--- config.mk ---
export PLATFORM = asap7
export DESIGN_NAME = write_control_logic
export DESIGN_NICKNAME = d
export VERILOG_FILES = /design/src/rtl/write_control_logic.sv
export SDC_FILE = /design/constraint.sdc
export NUM_CORES = 1
export LEC_CHECK = 0
export BUFFER_PORTS_ARGS = -buffer_cell BUFx2_ASAP7_75t_R
export CORE_MARGIN = 0.5
export CORE_UTILIZATION = 30
export CORNER = WC
export DETAILED_ROUTE_END_ITERATION = 16
export GPL_TIMING_DRIVEN = 0
export HOLD_SLACK_MARGIN = 10.0
export PLACE_DENSITY = 0.49
export SETUP_SLACK_MARGIN = 10.0
export SYNTH_ARGS = -nofsm -noshare
export SYNTH_HDL_FRONTEND = slang
export SYNTH_SLANG_ARGS = --single-unit
export TNS_END_PERCENT = 10
--- constraint.sdc ---
# times in ps, capacitances in fF
create_clock -name write_clk -period 405 [get_ports write_clk]
set_input_delay 20.25 -clock write_clk [delete_from_list [all_inputs] [get_ports write_clk]]
set_output_delay 20.25 -clock write_clk [all_outputs]
set_load 1 [all_outputs]
--- src/rtl/write_control_logic.sv ---
// Write-side control for an asynchronous FIFO: binary/Gray write pointer,
// memory write strobe/address, and registered full / almost_full flags
// computed against the read pointer already synchronized into write_clk.
// Optional sticky overflow output: define WRITE_OVERFLOW_FLAG_EN.
module write_control_logic #(
  parameter int ADDR_WIDTH  = 3,
  parameter int AFULL_LEVEL = 6
) (
  input  logic                  write_clk,
  input  logic                  write_rst,
  input  logic                  write_enable,
  input  logic [ADDR_WIDTH:0]   r_synchronization,
  output logic                  full,
  output logic                  almost_full,
  output logic [ADDR_WIDTH-1:0] write_addr_out,
  output logic                  write_enable_out,
  output logic [ADDR_WIDTH:0]   write_addr_gray
`ifdef WRITE_OVERFLOW_FLAG_EN
  ,
  output logic                  overflow
`endif
);

  localparam logic [ADDR_WIDTH:0] AFULL_L = (ADDR_WIDTH+1)'(AFULL_LEVEL);

  logic [ADDR_WIDTH:0]   ptr_q, ptr_d;
  logic [ADDR_WIDTH:0]   gray_q, gray_d;
  logic [ADDR_WIDTH-1:0] addr_q, addr_d;
  logic                  wen_q, full_q, full_d, afull_q, afull_d;
  logic                  accept;
  logic [ADDR_WIDTH:0]   rbin, fill, full_cmp;

  // Next pointer, Gray-decoded read pointer and flag evaluation on the next pointer
  always_comb begin
    accept = write_enable & ~full_q;
    ptr_d  = ptr_q + {{ADDR_WIDTH{1'b0}}, accept};
    gray_d = ptr_d ^ (ptr_d >> 1);
    addr_d = accept ? ptr_q[ADDR_WIDTH-1:0] : addr_q;
    rbin   = '0;
    rbin[ADDR_WIDTH] = r_synchronization[ADDR_WIDTH];
    for (int i = ADDR_WIDTH-1; i >= 0; i--)
      rbin[i] = rbin[i+1] ^ r_synchronization[i];
    fill     = ptr_d - rbin;
    // Writer one full lap ahead: top two Gray bits differ, the rest match
    full_cmp = {~r_synchronization[ADDR_WIDTH:ADDR_WIDTH-1],
                r_synchronization[ADDR_WIDTH-2:0]};
    full_d   = (gray_d == full_cmp);
    // full folded in so almost_full can never lag behind full
    afull_d  = (fill >= AFULL_L) | full_d;
  end

  // Pointer, strobe and flag registers; reset beats any write request
  always_ff @(posedge write_clk) begin
    if (write_rst) begin
      ptr_q   <= '0;
      gray_q  <= '0;
      addr_q  <= '0;
      wen_q   <= 1'b0;
      full_q  <= 1'b0;
      afull_q <= 1'b0;
    end else begin
      ptr_q   <= ptr_d;
      gray_q  <= gray_d;
      addr_q  <= addr_d;
      wen_q   <= accept;
      full_q  <= full_d;
      afull_q <= afull_d;
    end
  end

`ifdef WRITE_OVERFLOW_FLAG_EN
  logic ovf_q;
  // Sticky record of any write attempted while full
  always_ff @(posedge write_clk) begin
    if (write_rst)                    ovf_q <= 1'b0;
    else if (write_enable && full_q)  ovf_q <= 1'b1;
  end
  assign overflow = ovf_q;
`endif

  assign full             = full_q;
  assign almost_full      = afull_q;
  assign write_addr_out   = addr_q;
  assign write_enable_out = wen_q;
  assign write_addr_gray  = gray_q;

endmodule
==> results.toml, run 1 <==
[routing]
dr_wl_m3_um = 91
via_per_inst = 4.74
route.m4.wl_um = 14
num_vias = 815
drc = 0
dr.pass1.iters = 3
wl_per_cell_um = 1.06
wirelength_um = 183
ant_nets = 0
drt-m2-wl_um = 73
drtIter0Drc = 15

[hold_path]
holdCritStartpoint = "write_rst"
worstHoldEndpoint = "full"
hold_path.class = "in -> reg"
whs_path_depth = 4

[job]
max_cap_viol_count = 0

[global_route]
grt_start_max_net_pins = 8
overflow = 0
grt_pass1_wl_um = 330
grt_use_total_pct = 5.05
grt_pass1_vias = 801

[power_and_ir_drop]
leakage_nw = 181
combPwrFrac_pct = 34.1
peakVddDrop_uv = 1270
p_sw_mw = 0.0219
seq_power_share_pct = 43.9
switching_share_pct = 28.1
pwr-share-clk_pct = 21.9
pwr_density_cell_nw_per_um2 = 4970
intPower_mw = 0.0558
finalPower_mw = 0.0779

[cells_and_area]
final_core_util_pct = 40.3
drive_gt1_share_pct = 52.4
seqCellArea_um2 = 3.79
multi_input_area_um2 = 6.98
areaGrowthSynthToFinish_pct = 30.9
fin_nets = 134
antenna_cells = 0
nFillCells = 214
stdcell_area_um2 = 15.7

[timing]
setup_viol = 0
finalCritPeriodShare_pct = 99.6
setup_ws_ps = 1.58
slew_viol_final = 0
hold_viol = 0
max_slew_margin_pct = 73.8
final.setup_skew_ps = 4.22
rsz0062_at_grt = "true"
tightest_slew_ps = 84.0
finalCriticalPeriod_ps = 403
fmax_mhz = 2480
holdWs_ps = 19.1

[outcome]
outcome = "finished clean"

[logic_synthesis]
synth_nets = 101
synth_flop_cell = "DFFHQNx1"
syn-cell-area_um2 = 12.0
synthTopCellsByCount = "16 x INVx1, 13 x DFFHQNx1, 7 x NAND2x1, 7 x NOR2x1, 6 x BUFx2"
synth_largest_area_cell = "DFFHQNx1"
netlist_instances = 94
ys_types = 27
synth_area_per_cell_um2 = 0.127
async_flop_share_pct = 0
yosysWarnings = 1
ys_seq_elements = 13
synth.most_common_cell = "INVx1"
yosysTopAreaCellShare_pct = 31.7
netlist_top_cells_area = "DFFHQNx1 32%, XNOR2x1 7.3%, INVx1 5.8%"
synth-seq-area-share_pct = 31.7

[cts]
cts-root-buf = "BUFx2"
cts.htree.levels = 1
cts_tree = "done"
cts_buffers = 3
clk_pin_slew_worst_paths_ps = 36
clkSinkCount = 13
clock_latency_ps = 60
clk_path_buf_depth = 2

[floorplanning]
floorplan.initialDensity_pct = 30.8
rows = 23
dieArea_um2 = 53.5
coreArea_um2 = 38.9
ios = 17
die_y_um = 7.32
die_w_um = 7.32

[placement]
dp_slack_ps = -21.4
dpl-instance-area_um2 = 14.3
io_buffers = 14
gp_congestion = 0.473
place_hpwl_um = 143

[worst_setup_path]
end_kind = "flip-flop"
reg2reg_slack_ps = 2
arrival_ps = 450
reg2reg_depth = 7
cp-start-kind = "flip-flop"
crit_fanout = 4
worstReg2RegStart = "full"
worstSetupPathType = "reg -> reg"
r2r_end = "full"
required_ps = 451
[power by group through the flow]
stage	clock network, mW	registers, mW	logic (mW)
6_report	0.0171	0.0342	0.0266
2_1_floorplan	0	0.0354	0.0196
3_3_place_gp	0	0.0356	0.0237
3_5_place_dp	0	0.0356	0.0238
4_1_cts	0.0177	0.0342	0.0261
5_1_grt	0.0186	0.0343	0.0281
[cell families after synthesis]
kind of cell | count (synthesis) | share of synthesized area [%]
buf+inv | 23 | 9.99
xor+xnor | 12 | 16.8
compound gates | 16 | 17.1
flops | 13 | 31.7
simple gates | 30 | 24.5
[through the flow]
stage,cells,TNS (ps)
after global routing,172,-14.5
after CTS,170,0
after global placement,154,-36.1
after detailed placement,154,-39.3
final,172,0
after floorplan,94,0
[how the worst max path moves through the flow]
| stage | start | endpoint | slack [ps] | cells after the start |
|---|---|---|---|---|
| 2_1_floorplan | full | full | 4 | 6 |
| 3_3_place_gp | ptr_q[0] | full | -20 | 6 |
| 3_5_place_dp | ptr_q[0] | full | -21 | 6 |
| 4_1_cts | full | full | 2 | 7 |
| 5_1_grt | full | full | -9 | 7 |
| 6_report | full | full | 2 | 7 |
[per-layer routing]
layer	vias up	global-route usage [%]	share of wire [%]
M1	346	-	-
M2	429	10.7	40
M3	32	10.3	50
M4	8	2.46	7.7
M5	0	1.13	1.6
M6	0	0	0
M7	-	0	0
[flip-flops by register name, indices dropped and copies added, names as in the netlist]
name / flops
write_addr_out: 3
ptr_q: 4
write_addr_gray: 3
almost_full: 1
write_enable_out: 1
full: 1
[cell usage in the layout (no fill, tap or decap), types with 3 or more instances in the layout]
| master | Yosys | routed |
|---|---|---|
| XNOR2x1 | 5 | 5 |
| DFFHQNx1 | 13 | 13 |
| NAND2x1 | 7 | 7 |
| AO21x1 | 3 | 3 |
| OR2x2 | 3 | 3 |
| NOR2x1 | 7 | 7 |
| BUFx2 | 6 | 36 |
| INVx1 | 16 | 16 |
| XNOR2x2 | 4 | 4 |
| OA211x2 | 4 | 4 |
| AND2x2 | 4 | 4 |
[worst max-delay path, stage by stage (launching register included)]
cell      delay [ps]
DFFHQNx1          95
BUFx3             41
NAND2x2           19
OA21x2            45
XNOR2x1           40
XNOR2x2           58
OR5x1             77
INVx2             13
[layout make-up]
cell class,count,share of cell area [%]
Multi-Input combinational cell,58,44.6
Sequential cell,13,24.2
Timing Repair Buffer,28,13.2
Tap cell,46,8.56
Inverter,17,4.84
Buffer,6,2.79
Clock buffer,4,1.86
[timing repair]
item,CTS,global route
hold buffers,2,0
cloned,0,0
endpoints found under the hold margin,6,0
setup endpoints to repair,2,2
setup buffers,10,2
gates resized for setup,0,1
pin swaps,8,6
Power figures use the tool's default switching activity.
==> run 2, diff against run 1 <==
Settings changed: CORE_MARGIN 0.5 to 1.
==> results.toml, run 2 (synthesized netlist as in run 1, its figures left out) <==
[worst_setup_path]
crit_fanout = 7
cp-start-kind = "flip-flop"
arrival_ps = 448
required_ps = 448
worstSetupPathType = "reg -> reg"
reg2reg_slack_ps = -0.7
end_kind = "flip-flop"

[routing]
wl_per_cell_um = 1.13
dr.pass1.iters = 2
wirelength_um = 193
num_vias = 782
via_per_inst = 4.57
ant_nets = 0
drc = 0
drtIter0Drc = 6

[floorplanning]
floorplan.initialDensity_pct = 30.8
rows = 23
die_w_um = 8.32
coreArea_um2 = 38.9
die_y_um = 8.32
dieArea_um2 = 69.2
ios = 17

[power_and_ir_drop]
leakage_nw = 184
finalPower_mw = 0.0779
pwr_density_cell_nw_per_um2 = 4950
peakVddDrop_uv = 1210

[cells_and_area]
seqCellArea_um2 = 3.79
final_core_util_pct = 40.4
final_common_cell = "BUFx2"
fin_nets = 133
final_cell_mix = "34 x BUFx2, 16 x INVx1, 13 x DFFHQNx1"
drive_gt1_share_pct = 52.8
largest_register_ffs = 4
antenna_cells = 0
finalNonFillerCells = 171
areaGrowthSynthToFinish_pct = 31.4
nFillCells = 219
multi_input_area_um2 = 7.10
top_register = "ptr_q"

[timing]
setup_ws_ps = -0.655
hold_viol = 0
setup_viol = 1
finalCriticalPeriod_ps = 406
final.setup_skew_ps = 3.96
slew_viol_final = 0
holdWs_ps = 19.7
finalCritPeriodShare_pct = 100
tightest_slew_ps = 86.7
fmax_mhz = 2470
rsz0062_at_grt = "true"
max_slew_margin_pct = 72.9

[placement]
post-place-cells = 154
gp_congestion = 0.458
io_buffers = 14
place_hpwl_um = 149

[cts]
clk_pin_slew_worst_paths_ps = 37
cts_buffers = 3
clk_path_buf_depth = 2
cts.htree.levels = 1
clkSinkCount = 13
clock_latency_ps = 61
cts_tree = "done"
cts-root-buf = "BUFx2"

[global_route]
overflow = 0
grt_start_max_net_pins = 8
grt_use_total_pct = 4.03
grt_pass1_wl_um = 345
grt_pass1_vias = 801

[outcome]
outcome = "complete, but fails checks"
violations = "setup timing"

[hold_path]
hold_path.class = "in -> reg"

[job]
max_cap_viol_count = 0
[run 2: worst max-delay path, cell delays in order (launching register included)]
cell and delay [ps]:
DFFHQNx1 103, NOR2x1 44, AND3x4 60, XNOR2x1 43, XOR2x1 48, OR5x1 74, INVx2 14
[run 2: metrics by stage]
stage / area [um^2] / TNS (ps) / worst slack [ps]
final: 15.7 / -0.655 / -0.655
after global routing: 15.7 / -30.3 / -15.5
after global placement: 14.3 / -37.6 / -20.5
after detailed placement: 14.3 / -41.5 / -22.3
after CTS: 15.4 / 0 / 1.38
after floorplan: 12.0 / 0 / 3.93
[run 2: layout make-up]
cell class | count | share of cell area [%]
multi-input cells | 58 | 45.1
flip-flops and latches | 13 | 24.1
repair buffers | 27 | 12.8
well taps | 46 | 8.53
inverters | 17 | 4.82
plain buffers | 6 | 2.78
clock buffers | 4 | 1.85
[run 2: routing by layer]
layer / wire, um / vias to the layer above / GRT usage, %
M7: 0 / - / 0
M6: 0 / 0 / 0
M5: 7 / 0 / 1.35
M4: 14 / 11 / 2.20
M3: 94 / 29 / 7.92
M2: 77 / 395 / 8.24
M1: - / 347 / -
[run 2: report_power, final]
| part | switching, mW | internal [mW] | leakage [nW] |
|---|---|---|---|
| combinational | 0.0112 | 0.0151 | 145 |
| clock | 0.00947 | 0.00779 | 3.77 |
| sequential | 0.00131 | 0.0329 | 35.4 |
[run 2: worst paths after layout]
kind	from	endpoint	depth (start not counted)
worst max-delay path	ptr_q[0]	full	6
worst min-delay path	write_rst	full	4
worst max register to register	ptr_q[0]	full	6
worst min register to register	ptr_q[2]	write_addr_gray[1]	3
[run 2: repair_timing]
item,CTS,global route
pin swaps,6,4
gates resized for setup,1,2
hold buffers,2,0
setup buffers,8,3
endpoints found under the hold margin,6,0
endpoints found under the setup margin,2,2
==> run 3, diff against run 2 <==
Clock period 405 ps to 360 ps, I/O delays scaled along.
==> results.toml, run 3 (synthesized netlist as in run 1, its figures left out) <==
[worst_setup_path]
r2r_end = "full"
arrival_ps = 449
crit_fanout = 7
cp-start-kind = "flip-flop"
required_ps = 403
worstSetupPathType = "reg -> reg"
reg2reg_depth = 6
worstReg2RegStart = "ptr_q[0]"
reg2reg_slack_ps = -46
slowest_stage = "DFFHQNx1"
slowest_delay_ps = 103
end_kind = "flip-flop"
cp_cell_sequence = "NOR2x1 -> AND3x4 -> XNOR2x1 -> XOR2x1 -> OR5x1 -> INVx2"

[cells_and_area]
antenna_cells = 0
drive_gt1_share_pct = 52.0
areaGrowthSynthToFinish_pct = 30.9
fin_nets = 133
final_core_util_pct = 40.3
final_common_cell = "BUFx2"
finalNonFillerCells = 171
largest_register_ffs = 4
stdcell_area_um2 = 15.7
top_register = "ptr_q"
final_cell_mix = "34 x BUFx2, 16 x INVx1, 13 x DFFHQNx1"
nFillCells = 219

[routing]
route.m4.wl_um = 14
num_vias = 775
dr_wl_m3_um = 94
drc = 0
drt-m2-wl_um = 76
dr.pass1.iters = 2
ant_nets = 0
via_per_inst = 4.53
wirelength_um = 194
wl_per_cell_um = 1.13
drtIter0Drc = 3

[placement]
dpl-instance-area_um2 = 14.3
place_hpwl_um = 149
gp_congestion = 0.458
post-place-cells = 154
io_buffers = 14
dp_slack_ps = -67.3

[outcome]
outcome = "complete, but fails checks"
violations = "setup timing"

[power_and_ir_drop]
pwr_density_cell_nw_per_um2 = 5580
leakage_nw = 183
peakVddDrop_uv = 1350

[timing]
setup_ws_ps = -46.0
max_slew_margin_pct = 72.5
finalCritPeriodShare_pct = 113
rsz0062_at_grt = "true"
holdWs_ps = 17.6
final.setup_skew_ps = 3.96
finalCriticalPeriod_ps = 406
setup_viol = 2
hold_viol = 0
fmax_mhz = 2460
slew_viol_final = 0
tightest_slew_ps = 87.9

[hold_path]
hold_path.class = "in -> reg"
worstHoldEndpoint = "full"
holdCritStartpoint = "write_rst"
whs_path_depth = 4

[floorplanning]
floorplan.initialDensity_pct = 30.8
dieArea_um2 = 69.2
rows = 23
ios = 17
die_y_um = 8.32
die_w_um = 8.32
coreArea_um2 = 38.9

[cts]
cts_tree = "done"
clock_latency_ps = 61
cts-root-buf = "BUFx2"
clkSinkCount = 13
cts_buffers = 3
clk_path_buf_depth = 2
clk_pin_slew_worst_paths_ps = 37
cts.htree.levels = 1

[global_route]
grt_start_max_net_pins = 8
grt_pass1_wl_um = 345
grt_use_total_pct = 4.03
grt_pass1_vias = 803
overflow = 0

[job]
max_cap_viol_count = 0
[run 3: cell count changes in the layout (fill, tap and decap cells not counted)]
cell     previous run  this run
NAND2x2             2         1
NAND2x1             6         7
[run 3: metal layers]
metal	track usage (%)	part of all wire, %	up-vias
M7	0	0	-
M6	0	0	0
M5	1.35	3.6	0
M4	2.20	7.2	11
M3	7.92	48	30
M2	8.24	39	387
M1	-	-	347
[run 3: final cells by class]
cell class	instances	area, um^2	share of cell area [%]
Sequential cell	13	3.79	24.2
Inverter	17	0.758	4.84
Timing Repair Buffer	27	2.01	12.8
Multi-Input combinational cell	58	7.04	44.9
Clock buffer	4	0.292	1.86
Buffer	6	0.437	2.79
Tap cell	46	1.34	8.56
[run 3: where the power goes]
group	switching, mW	total [mW]	internal, mW
registers	0.00148	0.0385	0.0370
clock network	0.0106	0.0194	0.00876
logic	0.0125	0.0295	0.0168
total	0.0246	0.0874	0.0626
[run 3: critical path: cells and delay by family, from the launching register on]
kind,cells,cell delay (ps)
xor+xnor,2,91
simple gates,3,179
buf+inv,1,14
flops,1,103
[run 3: how the worst max path moves through the flow]
| stage | from | endpoint | slack (ps) | depth (start not counted) |
|---|---|---|---|---|
| floorplan | full | full | -41 | 6 |
| global placement | ptr_q[0] | full | -66 | 6 |
| detailed placement | ptr_q[0] | full | -67 | 6 |
| CTS | ptr_q[0] | full | -44 | 6 |
| global route | ptr_q[0] | almost_full | -60 | 6 |
| finish | ptr_q[0] | full | -46 | 6 |
[run 3: through the flow]
step	power, mW	TNS [ps]
floorplan	0.0619	-77.7
global route	0.0910	-120
finish	0.0874	-87.9
CTS	0.0874	-84.3
detailed placement	0.0668	-132
global placement	0.0667	-128
[run 3: what timing repair did]
| action | in CTS | in global routing |
|---|---|---|
| gates resized for setup | 1 | 1 |
| hold endpoints to repair | 6 | 0 |
| hold buffers | 2 | 0 |
| endpoints found under the setup margin | 2 | 2 |
| pin swaps | 7 | 3 |
| setup buffers | 8 | 3 |
